$ cat config.mk
export PLATFORM = asap7
export DESIGN_NAME = fetch_unit
export DESIGN_NICKNAME = d
export VERILOG_FILES = /design/src/rtl/fetch_pkg.sv /design/src/rtl/fetch_unit.sv
export SDC_FILE = /design/constraint.sdc
export NUM_CORES = 1
export LEC_CHECK = 0
export ABC_AREA = 1
export BUFFER_PORTS_ARGS = -buffer_cell BUFx2_ASAP7_75t_R
export CAP_MARGIN = 20
export CORE_MARGIN = 1
export CORE_UTILIZATION = 49
export CORNER = TC
export DETAILED_ROUTE_END_ITERATION = 12
export PLACE_DENSITY_LB_ADDON = 0.15
export RECOVER_POWER = 25
export SYNTH_ARGS = -nofsm -noshare
export SYNTH_HDL_FRONTEND = slang
export SYNTH_SLANG_ARGS = --single-unit
$ cat constraint.sdc
# times in ps, capacitances in fF
create_clock -name clock -period 252 [get_ports clock]
set_clock_uncertainty 20 [all_clocks]
set_input_delay 50.4 -clock clock [delete_from_list [all_inputs] [get_ports clock]]
set_output_delay 50.4 -clock clock [all_outputs]
set_load 2 [all_outputs]
$ cat src/rtl/fetch_pkg.sv
// Shared fetch types: the instruction-queue entry format, the fetch FSM
// state encoding and small pc helpers used by the fetch unit.
package fetch_pkg;

    // Instructions fetched per icache access (one 64-bit beat).
    localparam int FETCH_WIDTH = 2;

    // One instruction queue entry.
    typedef struct packed {
        logic [31:0] pc;
        logic [31:0] instr;
    } fetch_entry_t;

    typedef enum logic [1:0] {
        IDLE = 2'd0,
        REQ  = 2'd1,
        WAIT = 2'd2,
        PUSH = 2'd3
    } fetch_state_e;

    // Icache accesses are always made on an 8-byte boundary.
    function automatic logic [31:0] fetch_block_addr(input logic [31:0] pc);
        return {pc[31:3], 3'b000};
    endfunction

    // Bytes consumed from a beat starting at pc: both words when pc sits on
    // the low half of the block, only the upper word otherwise.
    function automatic logic [31:0] fetch_pc_step(input logic [31:0] pc);
        return pc[2] ? 32'd4 : 32'd8;
    endfunction

endpackage

$ cat src/rtl/fetch_unit.sv
// Instruction fetch unit: issues one 8-byte icache request at a time,
// turns the returned beat into one or two instruction queue entries and
// follows branch/exception redirects, dropping stale responses.
module fetch_unit
    import fetch_pkg::*;
#(
    parameter logic [31:0] RESET_PC = 32'hBFC0_0000
) (
    input  logic                              clock,
    input  logic                              reset_n,
    input  logic                              redirect_valid,
    input  logic [31:0]                       redirect_pc,
    output logic                              ic_req,
    output logic [31:0]                       ic_addr,
    input  logic                              ic_ack,
    input  logic                              ic_rvalid,
    input  logic [63:0]                       ic_rdata,
    output logic                              buf_ins_enable,
    output logic                              buf_new_count,
    output fetch_entry_t [FETCH_WIDTH-1:0]    buf_elements,
    input  logic                              buf_full
);

    fetch_state_e state_reg, state_next;
    logic [31:0]  pc_reg, pc_next;
    logic         discard_reg, discard_next;
    logic [31:0]  hold_pc_reg, hold_pc_next;
    logic [63:0]  hold_data_reg, hold_data_next;

    // The address presented to the icache tracks pc continuously, so a
    // redirect while a request is still unacknowledged retargets it.
    assign ic_addr = fetch_block_addr(pc_reg);

    // State and datapath registers, asynchronously cleared.
    always_ff @(posedge clock or negedge reset_n) begin
        if (!reset_n) begin
            state_reg     <= IDLE;
            pc_reg        <= RESET_PC;
            discard_reg   <= 1'b0;
            hold_pc_reg   <= '0;
            hold_data_reg <= '0;
        end else begin
            state_reg     <= state_next;
            pc_reg        <= pc_next;
            discard_reg   <= discard_next;
            hold_pc_reg   <= hold_pc_next;
            hold_data_reg <= hold_data_next;
        end
    end

    // Next-state logic, request strobe and push strobe.
    always_comb begin
        state_next     = state_reg;
        pc_next        = pc_reg;
        discard_next   = discard_reg;
        hold_pc_next   = hold_pc_reg;
        hold_data_next = hold_data_reg;
        ic_req         = 1'b0;
        buf_ins_enable = 1'b0;

        unique case (state_reg)
            IDLE: begin
                state_next = REQ;
                if (redirect_valid) begin
                    pc_next = redirect_pc;
                end
            end

            REQ: begin
                ic_req = 1'b1;
                if (redirect_valid) begin
                    pc_next = redirect_pc;
                end
                if (ic_ack) begin
                    // A redirect in the accept cycle makes the in-flight
                    // response stale before it even arrives.
                    state_next   = WAIT;
                    discard_next = redirect_valid;
                end
            end

            WAIT: begin
                if (ic_rvalid) begin
                    if (discard_reg || redirect_valid) begin
                        discard_next = 1'b0;
                        state_next   = REQ;
                        if (redirect_valid) begin
                            pc_next = redirect_pc;
                        end
                    end else begin
                        hold_pc_next   = pc_reg;
                        hold_data_next = ic_rdata;
                        state_next     = PUSH;
                    end
                end else if (redirect_valid) begin
                    pc_next      = redirect_pc;
                    discard_next = 1'b1;
                end
            end

            PUSH: begin
                buf_ins_enable = ~buf_full & ~redirect_valid;
                if (redirect_valid) begin
                    pc_next    = redirect_pc;
                    state_next = REQ;
                end else if (!buf_full) begin
                    pc_next    = hold_pc_reg + fetch_pc_step(hold_pc_reg);
                    state_next = REQ;
                end
            end

            default: begin
                state_next = IDLE;
            end
        endcase
    end

    // Queue entries built from the held beat; unused slots read as zero.
    always_comb begin
        buf_new_count = 1'b0;
        buf_elements  = '0;
        if (state_reg == PUSH) begin
            if (hold_pc_reg[2]) begin
                buf_elements[0] = {hold_pc_reg, hold_data_reg[63:32]};
            end else begin
                buf_new_count   = 1'b1;
                buf_elements[0] = {hold_pc_reg, hold_data_reg[31:0]};
                buf_elements[1] = {hold_pc_reg + 32'd4, hold_data_reg[63:32]};
            end
        end
    end

endmodule

$ cat asap7_excerpts/config.mk
# Some lines of asap7/config.mk
# The design's config.mk overrides what is set with ?=.
export DONT_USE_CELLS          = *x1p*_ASAP7* *xp*_ASAP7*
export DONT_USE_CELLS          += SDF* ICG*
export IO_PLACER_H             ?= M4
export IO_PLACER_V             ?= M5
export PLACE_DENSITY ?= 0.60
export MIN_ROUTING_LAYER       ?= M2
export MIN_CLK_ROUTING_LAYER   ?= M4
export MAX_ROUTING_LAYER       ?= M7
$ cat asap7_excerpts/tech.lef
# Some lines of asap7/lef/asap7_tech_1x_201209.lef
LAYER M1
  TYPE ROUTING ;
  DIRECTION VERTICAL ;
  PITCH 0.036 ;
  WIDTH 0.018 ;
END M1
LAYER M2
  TYPE ROUTING ;
  DIRECTION HORIZONTAL ;
  WIDTH 0.018 ;
  PITCH 0.045 0.036 ;
END M2
LAYER M3
  TYPE ROUTING ;
  DIRECTION VERTICAL ;
  PITCH 0.036 ;
  WIDTH 0.018 ;
END M3
LAYER M4
  TYPE ROUTING ;
  DIRECTION HORIZONTAL ;
  PITCH 0.048 ;
  WIDTH 0.024 ;
END M4
LAYER M5
  TYPE ROUTING ;
  DIRECTION VERTICAL ;
  PITCH 0.048 ;
  WIDTH 0.024 ;
END M5
LAYER M6
  TYPE ROUTING ;
  DIRECTION HORIZONTAL ;
  PITCH 0.064 ;
  WIDTH 0.032 ;
END M6
LAYER M7
  TYPE ROUTING ;
  DIRECTION VERTICAL ;
  PITCH 0.064 ;
  WIDTH 0.032 ;
  TYPE ROUTING ;
  DIRECTION VERTICAL ;
END M7
# Some lines of asap7/lef/asap7sc7p5t_28_R_1x_220121a.lef
SITE asap7sc7p5t
  CLASS CORE ;
  SIZE 0.054 BY 0.270 ;
END asap7sc7p5t
$ cat asap7_excerpts/setRC.tcl
# Some lines of asap7/setRC.tcl
# kohm/um and fF/um, for estimates until the routed wires are extracted.
set_layer_rc -layer M2 -resistance 4.62311E-02 -capacitance 1.84542E-01
set_layer_rc -layer M3 -resistance 3.63251E-02 -capacitance 1.53955E-01
set_layer_rc -layer M4 -resistance 2.03083E-02 -capacitance 1.89434E-01
set_layer_rc -layer M5 -resistance 1.93005E-02 -capacitance 1.71593E-01
set_layer_rc -layer M6 -resistance 1.18619E-02 -capacitance 1.76146E-01
set_layer_rc -layer M7 -resistance 1.25311E-02 -capacitance 1.47030E-01
set_wire_rc -signal -resistance 3.23151E-02 -capacitance 1.73323E-01
set_wire_rc -clock -resistance 5.13971E-02 -capacitance 1.44549E-01
$ cat asap7_excerpts/cells.lib
/* Parts of the Liberty data used for synthesis and timing (excerpt, values as in the source).
   Cells: for some kinds of gate, the type with the most total area after synthesis (run 1). Some
   cells of the worst setup path after synthesis (run 1) are included. Some of that path's arcs have
   their delay table, with only the index points near the path's slews and loads. Further tables are
   examples, with their first few index points only. Units and nominal conditions, the same in each
   file, are given once. Other cells, attributes and tables are omitted. */
/* asap7/lib/NLDM/asap7sc7p5t_INVBUF_RVT_TT_nldm_220122.lib.gz */
library (asap7sc7p5t_INVBUF_RVT_TT_nldm_211120) {
  delay_model : table_lookup;
  capacitive_load_unit (1,ff);
  leakage_power_unit : "1pW";
  time_unit : "1ps";
  voltage_unit : "1V";
  input_threshold_pct_fall : 50;
  input_threshold_pct_rise : 50;
  nom_temperature : 25;
  nom_voltage : 0.7;
  output_threshold_pct_fall : 50;
  output_threshold_pct_rise : 50;
  slew_lower_threshold_pct_fall : 10;
  slew_lower_threshold_pct_rise : 10;
  slew_upper_threshold_pct_fall : 90;
  slew_upper_threshold_pct_rise : 90;
  operating_conditions (PVT_0P7V_25C) {
    process : 1;
    temperature : 25;
    voltage : 0.7;
  }
  lu_table_template (delay_template_7x7_x1) {
    variable_1 : input_net_transition;
    variable_2 : total_output_net_capacitance;
  }
  cell (BUFx2_ASAP7_75t_R) {
    area : 0.0729;
    pin (Y) {
      direction : output;
      function : "A";
      timing () {
        related_pin : "A";
        timing_sense : positive_unate;
        timing_type : combinational;
        cell_rise (delay_template_7x7_x1) {
          index_1 ("10, 20, 40, 80");
          index_2 ("1.44, 2.88, 5.76, 11.52");
          values ( \
            "18.9382, 22.2233, 28.3809, 39.8884", \
            "22.2077, 25.515, 31.5351, 43.0399", \
            "27.6291, 31.04, 37.1229, 48.6769", \
            "34.9755, 38.488, 44.615, 56.2311" \
          );
        }
      }
    }
    pin (A) {
      direction : input;
      capacitance : 0.534279;
      rise_capacitance : 0.534279;
      fall_capacitance : 0.53423;
    }
  }
  cell (INVx1_ASAP7_75t_R) {
    area : 0.04374;
    leakage_power () {
      value : 51.1588;
    }
    pin (Y) {
      direction : output;
      function : "!A";
    }
    pin (A) {
      direction : input;
      capacitance : 0.619928;
      rise_capacitance : 0.619928;
      fall_capacitance : 0.619647;
    }
  }
}
/* asap7/lib/NLDM/asap7sc7p5t_SEQ_RVT_TT_nldm_220123.lib */
library (asap7sc7p5t_SEQ_RVT_TT_nldm_220123) {
  lu_table_template (delay_template_7x7) {
    variable_1 : input_net_transition;
    variable_2 : total_output_net_capacitance;
  }
  power_lut_template (passive_power_template_7x1) {
    variable_1 : input_transition_time;
  }
  cell (DFFASRHQNx1_ASAP7_75t_R) {
    area : 0.37908;
    leakage_power () {
      value : 288.555;
    }
    pin (QN) {
      direction : output;
      function : "IQN";
      timing () {
        related_pin : "CLK";
        timing_sense : non_unate;
        timing_type : rising_edge;
        cell_fall (delay_template_7x7) {
          index_1 ("5, 10, 20");
          index_2 ("2.88, 5.76");
          values ( \
            "67.2161, 80.6453", \
            "68.9454, 82.3745", \
            "72.3062, 85.7377" \
          );
        }
      }
    }
    pin (CLK) {
      direction : input;
      capacitance : 0.462899;
      rise_capacitance : 0.462899;
      fall_capacitance : 0.461096;
      internal_power () {
        when : "(!D * !RESETN * !SETN * !QN)";
        rise_power (passive_power_template_7x1) {
          index_1 ("5, 10");
          values ( \
            "0.267014, 0.264108" \
          );
        }
      }
    }
    pin (D) {
      direction : input;
      capacitance : 0.561679;
      rise_capacitance : 0.561679;
      fall_capacitance : 0.558755;
    }
    pin (RESETN) {
      direction : input;
      capacitance : 0.73979;
      rise_capacitance : 0.73979;
      fall_capacitance : 0.737324;
    }
    pin (SETN) {
      direction : input;
      capacitance : 1.07945;
      rise_capacitance : 1.07724;
      fall_capacitance : 1.07945;
    }
    ff (IQN,IQNN) {
      clear : "!SETN";
      clocked_on : "CLK";
      next_state : "!D";
      preset : "!RESETN";
    }
  }
}
/* asap7/lib/NLDM/asap7sc7p5t_SIMPLE_RVT_TT_nldm_211120.lib.gz */
library (asap7sc7p5t_SIMPLE_RVT_TT_nldm_211120) {
  lu_table_template (delay_template_7x7_x1) {
    variable_1 : input_net_transition;
    variable_2 : total_output_net_capacitance;
  }
  power_lut_template (power_template_7x7_x1) {
    variable_1 : input_transition_time;
    variable_2 : total_output_net_capacitance;
  }
  cell (AND2x2_ASAP7_75t_R) {
    area : 0.08748;
    leakage_power () {
      value : 149.786;
    }
    pin (Y) {
      direction : output;
      function : "(A * B)";
      internal_power () {
        related_pin : "B";
        rise_power (power_template_7x7_x1) {
          index_1 ("5, 10, 20");
          index_2 ("1.44, 2.88");
          values ( \
            "0.175097, 0.183024", \
            "0.171715, 0.179555", \
            "0.165623, 0.170173" \
          );
        }
      }
    }
    pin (A) {
      direction : input;
      capacitance : 0.483326;
      rise_capacitance : 0.483326;
      fall_capacitance : 0.470103;
    }
    pin (B) {
      direction : input;
      capacitance : 0.526322;
      rise_capacitance : 0.526025;
      fall_capacitance : 0.526322;
    }
  }
  cell (AND3x1_ASAP7_75t_R) {
    area : 0.08748;
    pin (Y) {
      direction : output;
      function : "(A * B * C)";
      timing () {
        related_pin : "A";
        timing_sense : positive_unate;
        timing_type : combinational;
        cell_rise (delay_template_7x7_x1) {
          index_1 ("10, 20, 40, 80");
          index_2 ("0.72, 1.44, 2.88, 5.76");
          values ( \
            "23.199, 27.0287, 33.423, 45.264", \
            "26.0651, 29.7847, 36.242, 48.0587", \
            "30.938, 34.7693, 41.3084, 53.1461", \
            "37.527, 41.366, 47.9587, 60.032" \
          );
        }
      }
    }
    pin (A) {
      direction : input;
      capacitance : 0.589755;
      rise_capacitance : 0.589102;
      fall_capacitance : 0.589755;
    }
    pin (B) {
      direction : input;
      capacitance : 0.553015;
      rise_capacitance : 0.553015;
      fall_capacitance : 0.541101;
    }
    pin (C) {
      direction : input;
      capacitance : 0.55229;
      rise_capacitance : 0.55229;
      fall_capacitance : 0.539277;
    }
  }
  cell (NOR2x1_ASAP7_75t_R) {
    area : 0.08748;
    pin (Y) {
      direction : output;
      function : "(!A * !B)";
      timing () {
        related_pin : "A";
        timing_sense : negative_unate;
        timing_type : combinational;
        cell_rise (delay_template_7x7_x1) {
          index_1 ("20, 40, 80, 160");
          index_2 ("5.76, 11.52");
          values ( \
            "33.688, 56.1423", \
            "39.1046, 61.6119", \
            "48.3573, 72.3288", \
            "61.7229, 90.5384" \
          );
        }
      }
    }
    pin (A) {
      direction : input;
      capacitance : 1.00136;
      rise_capacitance : 0.963743;
      fall_capacitance : 1.00136;
    }
    pin (B) {
      direction : input;
      capacitance : 1.01718;
      rise_capacitance : 1.01718;
      fall_capacitance : 1.01471;
    }
  }
}
### Use of the excerpt's cells after synthesis (run 1)

Cells by type:

| cell type | number | total area (um^2) |
|---|---|---|
| DFFASRHQNx1 | 131 | 49.659 |
| AND2x2 | 101 | 8.835 |
| INVx1 | 140 | 6.124 |
| NOR2x1 | 68 | 5.949 |
| AND3x1 | 66 | 5.774 |
| BUFx2 | 65 | 4.738 |
| types not in the excerpt (28) | 335 | 36.960 |
| total | 906 | 118.040 |

### Slew, load and delay along the worst setup path after synthesis (run 1)

Ideal clock, no wire load.

| start of the path | value |
|---|---|
| path type | flip-flop to output port |
| launch clock arrival | 0.0 ps |

Arc by arc:

| cell type | timing arc | edge in and out | input slew (ps) | fanout | load capacitance (fF) | cell delay (ps) | arrival at the output (ps) |
|---|---|---|---|---|---|---|---|
| DFFASRHQNx1 | CLK -> QN | rise -> fall | 0.0 | 3 | 3.55 | 68.6 | 68.6 |
| NOR2x1 | A -> Y | fall -> rise | 42.4 | 10 | 5.88 | 40.1 | 108.7 |
| BUFx2 | A -> Y | rise -> rise | 57.9 | 10 | 5.56 | 40.1 | 148.8 |
| BUFx2 | A -> Y | rise -> rise | 29.1 | 10 | 5.89 | 34.3 | 183.1 |
| AND3x1 | A -> Y | rise -> rise | 29.7 | 1 | 2.00 | 34.7 | 217.9 |

| at the end point | value |
|---|---|
| data arrival time | 217.9 ps |
| required time | 181.6 ps |
| setup slack | -36.3 ps |

==> impl_metrics.json, run 1 <==
{
  "dr.pass1.iters": 4,
  "arrival_ps": 294,
  "drc": 0,
  "finalCritPeriodShare_pct": 145,
  "cp_max_fo": 7,
  "tritoncts": "built",
  "drt_iter0_drc": 174,
  "powerDensity_mw_per_mm2": 22900,
  "ys_warn_count": 1,
  "routed_wirelength_um": 4020,
  "clk_latency_ps": 85,
  "die_area_um2": 307,
  "fin_nets": 1776,
  "status": "complete, but fails checks",
  "grt_pass1_vias": 10800,
  "place.gp.congestion": 0.564,
  "relSlewSlack_pct": 69.1,
  "yosysTopAreaCell": "DFFASRHQNx1",
  "period_needed_ps": 364,
  "stdcell_count": 1800,
  "clockRootBuffer": "BUFx4",
  "clk_pin_slew_ps": 18,
  "hp-class": "primary input to flop",
  "synth.cell_area_um2": 118,
  "slew_viol_final": 0,
  "async_reset_ff_share_pct": 100,
  "routed-via-count": 11800,
  "hold_viol": 0,
  "p_leak_nw": 200,
  "syn2layout_area_growth_pct": 68.8,
  "grt_pass1_wl_um": 5580,
  "antennaDiodeCount": 0,
  "gr-usage-all-layers_pct": 14.4,
  "grtUsagem2_pct": 32.6,
  "crit_type": "flop to primary output",
  "synth_top_area_share_pct": 42.1,
  "m3_usage_pct": 29.8,
  "cts_sinks": 131,
  "grt_max_degree": 38,
  "fp-row-count": 57,
  "dieHeight_um": 17.5,
  "hpwl_um": 2240,
  "multi_input_area_um2": 61.8,
  "cts_buffer_depth": 2,
  "drive_gt1_share_pct": 61.0,
  "seq_area_um2": 49.7,
  "synth_most_common_cell": "INVx1",
  "yosysUniqueCellTypes": 34,
  "max_freq_mhz": 2740,
  "seq_area_frac_synth_pct": 42.1,
  "ios": 265,
  "netlist_top_cells_count": "INVx1, DFFASRHQNx1, AND2x2",
  "start_kind": "flop",
  "synth.area.top_cells": "DFFASRHQNx1, AND2x2, INVx1, NOR2x1, AND3x1",
  "crit_required_ps": 182,
  "largest_reg_flops": 64,
  "dp_cells": 1432,
  "viasPerCell": 6.54,
  "r2r_setup_slack_ps": -76,
  "worst_slack_ps": -112,
  "synth_cells": 906,
  "routedWlPerCell_um": 2.23,
  "fill_cells": 950,
  "rsz0062_at_grt": "true",
  "cp-end-kind": "primary output",
  "numCtsBuffers": 17,
  "setup_viol_count_final": 289,
  "ys_ff_latch": 131,
  "power.total_mw": 4.57,
  "port_buffers": 261,
  "irDropWorstVdd_uv": 9320,
  "ant_nets": 0,
  "core_um2": 238,
  "grt.m4_usage_pct": 4.39,
  "die_w_um": 17.5,
  "violations": "negative setup slack",
  "synthFlopType": "DFFASRHQNx1",
  "grt-ovfl-total": 0,
  "drv_cap": 0,
  "worst_pin_slew_ps": 98.8,
  "synth.avg_cell_area_um2": 0.130,
  "start_util_pct": 49.7,
  "busiest_layer": "M2",
  "htreeDepth": 4
}
-- worst max-delay path, cell delays in order (launching register included) --
cell and delay, ps:
DFFASRHQNx1 71, NOR2x2 29, BUFx6f 32, BUFx6f 25, AND3x1 26, BUFx3 21
-- logic make-up after synthesis --
logic type,after synthesis,share of synthesized area (%)
buffers and inverters,231,12.1
flip-flops,131,42.1
XOR/XNOR,11,1.49
AND/OR/NAND/NOR,299,22.6
AO/OA/AOI/OAI,232,21.7
other,2,0.0741
-- what timing repair did --
action | 4_1_cts | 5_1_grt
endpoints found under the hold margin | 157 | 13
gates resized for setup | 298 | 135
setup buffers | 25 | 53
gates cloned | 26 | 12
setup endpoints to repair | 290 | 291
hold buffers | 217 | 13
pin swaps | 22 | 39
-- metal layers --
metal	vias up	wire [um]
M7	-	0
M6	0	0
M5	0	172
M4	198	569
M3	1103	1990
M2	6201	1280
M1	4267	-
-- placed cells by master (no fill, tap or decap), types with 37 or more instances in the layout --
cell type | netlist | routed
BUFx3 | 12 | 206
AO21x1 | 53 | 52
AO21x2 | 50 | 51
DFFASRHQNx1 | 131 | 131
BUFx6f | 3 | 70
OAI21x1 | 43 | 43
BUFx2 | 65 | 372
BUFx12f | 6 | 39
INVx1 | 140 | 130
NAND2x1 | 45 | 38
TIEHIx1 | 1 | 131
AND2x4 | 1 | 70
AND3x1 | 66 | 65
NOR2x1 | 68 | 37
AND2x2 | 101 | 38
-- where the power goes --
| group | internal (mW) | switching, mW |
|---|---|---|
| Sequential | 0.946 | 0.149 |
| Clock | 0.322 | 0.290 |
| Combinational | 1.58 | 1.28 |
| Total | 2.85 | 1.72 |
-- final timing paths --
check | start | endpoint | cells past startpoint
setup / recovery | state_reg[1]$_DFFE_PN0P_ | buf_elements[92] | 5
hold / removal | ic_rdata[57] | hold_data_reg[57]$_DFFE_PN0P_ | 4
setup reg to reg | state_reg[1]$_DFFE_PN0P_ | hold_data_reg[45]$_DFFE_PN0P_ | 9
hold reg to reg | pc_reg[0]$_DFFE_PN0P_ | pc_reg[0]$_DFFE_PN0P_ | 1
max in group asynchronous | reset_n | hold_pc_reg[1]$_DFFE_PN0P_ | 5
min in group asynchronous | reset_n | hold_data_reg[10]$_DFFE_PN0P_ | 4
-- final cells by class --
type                            instances  share of cell area [%]
Multi-Input combinational cell        550                    31.0
Inverter                              144                    3.37
Tie cell                              134                    2.94
Tap cell                              114                    1.67
Clock buffer                           18                    1.79
Sequential cell                       131                    24.9
Clock inverter                         13                   0.827
Timing Repair Buffer                  696                    33.5
-- stage by stage --
step | TNS, ps | hold WS, ps | area (um^2) | utilization (%) | worst slack (ps)
after CTS | -19848 | 0.115 | 189 | 79.6 | -109
after detailed placement | -7797 | 41.0 | 150 | 63.2 | -40.9
final | -21840 | 2.50 | 199 | 83.9 | -112
after global placement | -7234 | 39.9 | 150 | 63.2 | -37.2
after floorplan | -3488 | 3.73 | 126 | - | -28.2
after global routing | -24027 | -0.281 | 199 | 83.9 | -121
Note: power is estimated with default switching activity, not from simulation.
==> run 2: changes to the inputs <==
- CELL_PAD_IN_SITES_DETAIL_PLACEMENT: not set -> 0
- CELL_PAD_IN_SITES_GLOBAL_PLACEMENT: not set -> 2
- CORE_UTILIZATION: 49 -> 30
- clock period: 252 -> 333 ps (I/O delays scaled with it)
==> run 2 against run 1 <==
  * Critical endpoint is now buf_elements[29]
  * Combinational power shrank 39%
  * Highest routed layer unchanged
  * Critical path depth is the same
  * Global-route usage shrank 5.5 points
  * Sequential power shrank 23%
  * Final cell count shrank 10%
  * Register-to-register slack gained 87 ps
  * Sequential share of layout area grew 4.0 points
  * The run still ends with negative setup slack unresolved
  * Non-clock buffer count shrank 205
  * Die area grew 55%
  * Hold slack gained 4.4 ps
  * Largest cell class is now multi-input combinational cells
  * Wire length shrank 9.2%
  * Via count shrank 13%
==> impl_metrics.json, run 2 (synthesis results as in run 1) <==
{
  "core_um2": 390,
  "p_leak_nw": 149,
  "finalCritPeriodShare_pct": 114,
  "routedWlPerCell_um": 2.25,
  "largest_reg_flops": 64,
  "start_util_pct": 30.3,
  "slowest_stage": "DFFASRHQNx1",
  "slew_viol_final": 0,
  "place.gp.congestion": 0.567,
  "syn2layout_area_growth_pct": 45.3,
  "hpwl_um": 2510,
  "tritoncts": "built",
  "place_ws_ps": 14.9,
  "status": "complete, but fails checks",
  "die_w_um": 21.8,
  "drv_cap": 0,
  "hold_path_depth": 4,
  "grt-ovfl-total": 0,
  "start_kind": "flop",
  "crit_type": "flop to primary output",
  "routed-via-count": 10200,
  "crit_family": "flip-flops",
  "dr.pass1.iters": 4,
  "crit_required_ps": 246,
  "port_buffers": 261,
  "fin_setup_tns_ps": -4837,
  "gr-usage-all-layers_pct": 8.91,
  "fp-row-count": 73,
  "layout.cells.most_common": "BUFx2",
  "rsz0062_at_grt": "true",
  "routed_wirelength_um": 3650,
  "cp_max_fo": 18,
  "max_freq_mhz": 2650,
  "viasPerCell": 6.31,
  "antennaDiodeCount": 0,
  "clk_pin_slew_ps": 15,
  "power.total_mw": 3.10,
  "powerDensity_mw_per_mm2": 18100,
  "cts_buffer_depth": 2,
  "violations": "negative setup slack",
  "crit_path_max_incr_delay_ps": 68,
  "numCtsBuffers": 17,
  "drive_gt1_share_pct": 51.4,
  "hp-class": "primary input to flop",
  "dieHeight_um": 21.8,
  "hold_viol": 0,
  "drc": 0,
  "grt_pass1_vias": 9396,
  "cp-end-kind": "primary output",
  "fin_nets": 1563,
  "grt_max_degree": 64,
  "r2r_end": "hold_data_reg[20]$_DFFE_PN0P_",
  "r2r_setup_slack_ps": 11,
  "drt_iter0_drc": 172,
  "clockRootBuffer": "BUFx4",
  "worst_pin_slew_ps": 182,
  "seq_area_um2": 49.7,
  "holdPathEnd": "state_reg[1]$_DFFE_PN0P_",
  "r2r_start": "state_reg[0]$_DFFE_PN0P_",
  "cts_sinks": 131,
  "cp_num_buf_inv": 2,
  "clk_latency_ps": 86,
  "multi_input_area_um2": 55.3,
  "ant_nets": 0,
  "worstPathCellList": "NOR2x2 -> AND2x4 -> BUFx12f -> AO22x2 -> BUFx6f",
  "period_needed_ps": 378,
  "min_from": "ic_ack",
  "setup_viol_count_final": 130,
  "final_cell_mix": "BUFx2, INVx1, DFFASRHQNx1, TIEHIx1, BUFx3",
  "grt_pass1_wl_um": 5270,
  "r2r_cells": 8,
  "relSlewSlack_pct": 43.1,
  "ios": 265,
  "worst_slack_ps": -45.0,
  "die_area_um2": 477,
  "arrival_ps": 291,
  "fill_cells": 2218,
  "irDropWorstVdd_uv": 4930,
  "htreeDepth": 4,
  "critical_path_depth": 5
}
## run 2: worst max path at each step
stage                         to                      from  slack [ps]
3_3_place_gp      buf_ins_enable  state_reg[0]$_DFFE_PN0P_          19
4_1_cts         buf_elements[16]  state_reg[1]$_DFFE_PN0P_         -49
5_1_grt         buf_elements[29]  state_reg[1]$_DFFE_PN0P_         -59
3_5_place_dp      buf_ins_enable  state_reg[0]$_DFFE_PN0P_          15
6_report        buf_elements[29]  state_reg[0]$_DFFE_PN0P_         -45
2_1_floorplan  buf_elements[100]  state_reg[1]$_DFFE_PN0P_          29
## run 2: routing by layer
layer | GRT usage (%) | routed length (um) | vias to the layer above
M1 | - | - | 3834
M3 | 17.1 | 1680 | 546
M5 | 3.11 | 162 | 0
M4 | 2.74 | 267 | 165
M7 | 0 | 0 | -
M6 | 0 | 0 | 0
M2 | 20.8 | 1540 | 5674
## run 2: cell type report
cell class | count | area share, %
Clock buffer | 27 | 3.01
Clock inverter | 5 | 0.221
Inverter | 144 | 3.71
Multi-Input combinational cell | 542 | 32.2
Sequential cell | 131 | 29.0
Tap cell | 146 | 2.48
Tie cell | 134 | 3.42
Timing Repair Buffer | 491 | 26.0
## run 2: worst reg2reg max path: stages, from the launching register on
cell	delay (ps)
DFFASRHQNx1	68
BUFx3	29
INVx2	10
NOR2x2	15
INVx2	9
OR4x2	54
BUFx6f	40
AND2x2	44
AO21x2	24
## run 2: timing repair
| item | in CTS | in global routing |
|---|---|---|
| resized for setup | 102 | 166 |
| setup buffers | 3 | 5 |
| hold buffers | 181 | 0 |
| pin swaps | 16 | 23 |
| hold endpoints to repair | 121 | 0 |
| endpoints found under the setup margin | 130 | 133 |
| cloned | 3 | 9 |
## run 2: power breakdown
group	switching (mW)	internal, mW
Clock	0.197	0.321
Combinational	0.816	0.924
Sequential	0.126	0.717
Total	1.14	1.96
## run 2: stage by stage
| stage | std cells | utilization, % | area (um^2) | hold slack [ps] |
|---|---|---|---|---|
| 6_report | 1620 | 44.0 | 172 | 6.93 |
| 5_1_grt | 1620 | 44.0 | 172 | 0.720 |
| 4_1_cts | 1607 | 42.3 | 165 | 0.328 |
| 3_5_place_dp | 1388 | 36.7 | 143 | 40.4 |
| 3_3_place_gp | 1388 | 36.7 | 143 | 40.0 |
| 2_1_floorplan | 1038 | - | 124 | 19.9 |
==> run 3: changes to the inputs <==
- CORE_MARGIN: 1 -> not set
- SETUP_SLACK_MARGIN: not set -> 5.0
- TNS_END_PERCENT: not set -> 50
==> run 3 against run 2 <==
  * The run still ends with negative setup slack unresolved
  * Worst setup slack improved by 2.0 ps
  * Final cell count fell by 0.19%
  * Global-route usage fell by 0.060 points
  * Wire length fell by 1.3%
  * Utilization fell by 0.40 points
  * Via count fell by 1.4%
  * Hold slack improved by 0.099 ps
  * Maximum frequency rose by 0.53%
  * Flip-flop and latch count did not move
  * Critical path depth did not move
  * Non-clock buffer count fell by 3
  * Combinational power fell by 3%
==> impl_metrics.json, run 3 (synthesis results as in run 1) <==
{
  "die_area_um2": 477,
  "crit_required_ps": 246,
  "fin_nets": 1560,
  "fin_setup_tns_ps": -4743,
  "start_kind": "flop",
  "worst_slack_ps": -43.0,
  "grt_pass1_vias": 9372,
  "fill_cells": 2221,
  "cp-end-kind": "primary output",
  "port_buffers": 261,
  "stdcell_count": 1617,
  "cp_max_fo": 9,
  "dieHeight_um": 21.8,
  "die_w_um": 21.8,
  "antennaDiodeCount": 0,
  "critical_path_depth": 5,
  "rsz0062_at_grt": "true",
  "start_util_pct": 30.3,
  "viasPerCell": 6.23,
  "finalCritPeriodShare_pct": 113,
  "crit_type": "flop to primary output",
  "routed-via-count": 10100,
  "crit_family": "flip-flops",
  "numCtsBuffers": 17,
  "setup_viol_count_final": 133,
  "violations": "negative setup slack",
  "ios": 265,
  "layout.cells.most_common": "BUFx2",
  "worstPathCellList": "NOR2x2 -> AND2x4 -> BUFx12f -> AO22x2 -> BUFx6f",
  "routedLengthm2_um": 1520,
  "relSlewSlack_pct": 43.2,
  "slowest_stage": "DFFASRHQNx1",
  "routed_wirelength_um": 3600,
  "m4WireLength_um": 253,
  "max_freq_mhz": 2660,
  "ant_nets": 0,
  "hp-class": "primary input to flop",
  "clk_latency_ps": 86,
  "largest_reg_flops": 64,
  "syn2layout_area_growth_pct": 44.0,
  "routedWlPerCell_um": 2.23,
  "drive_gt1_share_pct": 51.3,
  "holdWs_ps": 7.03,
  "powerDensity_mw_per_mm2": 17900,
  "dp_cells": 1388,
  "p_leak_nw": 146,
  "crit_path_max_incr_delay_ps": 70,
  "cp_num_buf_inv": 2,
  "status": "complete, but fails checks",
  "tritoncts": "built",
  "worst_pin_slew_ps": 182,
  "slew_viol_final": 0,
  "cts_buffer_depth": 2,
  "drc": 0,
  "drv_cap": 0,
  "grt_pass1_wl_um": 5250,
  "clockRootBuffer": "BUFx4",
  "hold_path_depth": 4,
  "drt_iter0_drc": 176,
  "hpwl_um": 2510,
  "m3_length_um": 1670,
  "irDropWorstVdd_uv": 5010,
  "r2r_cells": 9,
  "dr.pass1.iters": 4,
  "final_cell_mix": "BUFx2, INVx1, DFFASRHQNx1, TIEHIx1, BUFx3",
  "period_needed_ps": 376,
  "fp-row-count": 73,
  "cts_sinks": 131,
  "gr-usage-all-layers_pct": 8.85,
  "clk_pin_slew_ps": 15,
  "core_um2": 390,
  "grt_max_degree": 64,
  "arrival_ps": 289,
  "grt-ovfl-total": 0,
  "hold_viol": 0,
  "top_layer": "M5",
  "place.gp.congestion": 0.567,
  "htreeDepth": 4
}
## run 3: cell types whose count changed in the layout (fill, tap and decap cells not counted), sizes merged
cell,previous run,this run
BUF,518,515
## run 3: layer usage
layer,up-vias,global-route usage [%]
M7,-,0
M6,0,0
M2,5567,20.6
M4,169,2.72
M3,508,17.0
M5,0,3.08
M1,3828,-
## run 3: repair_timing
action,4_1_cts,5_1_grt
endpoints found under the setup margin,130,133
setup buffers,3,4
endpoints found under the hold margin,121,0
pin swaps,14,30
gates resized for setup,104,134
hold buffers,181,0
cloned,2,7
## run 3: tightest hold or removal path: stages
cell     delay [ps]
BUFx2            15
BUFx2            20
NOR2x1           14
AOI21x1          10
## run 3: cell type report
cell class | count | area, um^2 | area share, %
tie cells | 134 | 5.86 | 3.45
inverters | 144 | 6.36 | 3.74
clock buffers | 27 | 5.16 | 3.04
repair buffers | 488 | 43.2 | 25.4
multi-input cells | 542 | 55.1 | 32.4
well taps | 146 | 4.26 | 2.50
flip-flops and latches | 131 | 49.7 | 29.2
clock inverters | 5 | 0.379 | 0.223
## run 3: stage by stage
step | area, um^2 | total power, mW | worst slack (ps) | utilization [%]
2_1_floorplan | 124 | 1.90 | 28.5 | -
3_3_place_gp | 143 | 2.23 | 19.1 | 36.7
3_5_place_dp | 143 | 2.24 | 14.9 | 36.7
4_1_cts | 165 | 2.90 | -49.1 | 42.3
5_1_grt | 170 | 3.16 | -58.1 | 43.6
6_report | 170 | 3.04 | -43.0 | 43.6
## run 3: path summary, 6_finish.rpt
path	end	startpoint	slack (ps)
max	buf_elements[29]	state_reg[0]$_DFFE_PN0P_	-43
min	state_reg[1]$_DFFE_PN0P_	ic_ack	7
max reg2reg	hold_pc_reg[19]$_DFFE_PN0P_	state_reg[0]$_DFFE_PN0P_	-0.7
min reg2reg	pc_reg[1]$_DFFE_PN0P_	pc_reg[1]$_DFFE_PN0P_	40
max in group asynchronous	hold_data_reg[61]$_DFFE_PN0P_	reset_n	132
min in group asynchronous	hold_pc_reg[25]$_DFFE_PN0P_	reset_n	19
## run 3: report_power, final
| part | internal [mW] | switching [mW] | leakage, nW |
|---|---|---|---|
| Combinational | 0.885 | 0.797 | 115 |
| Clock | 0.321 | 0.197 | 8.00 |
| Sequential | 0.717 | 0.126 | 22.2 |
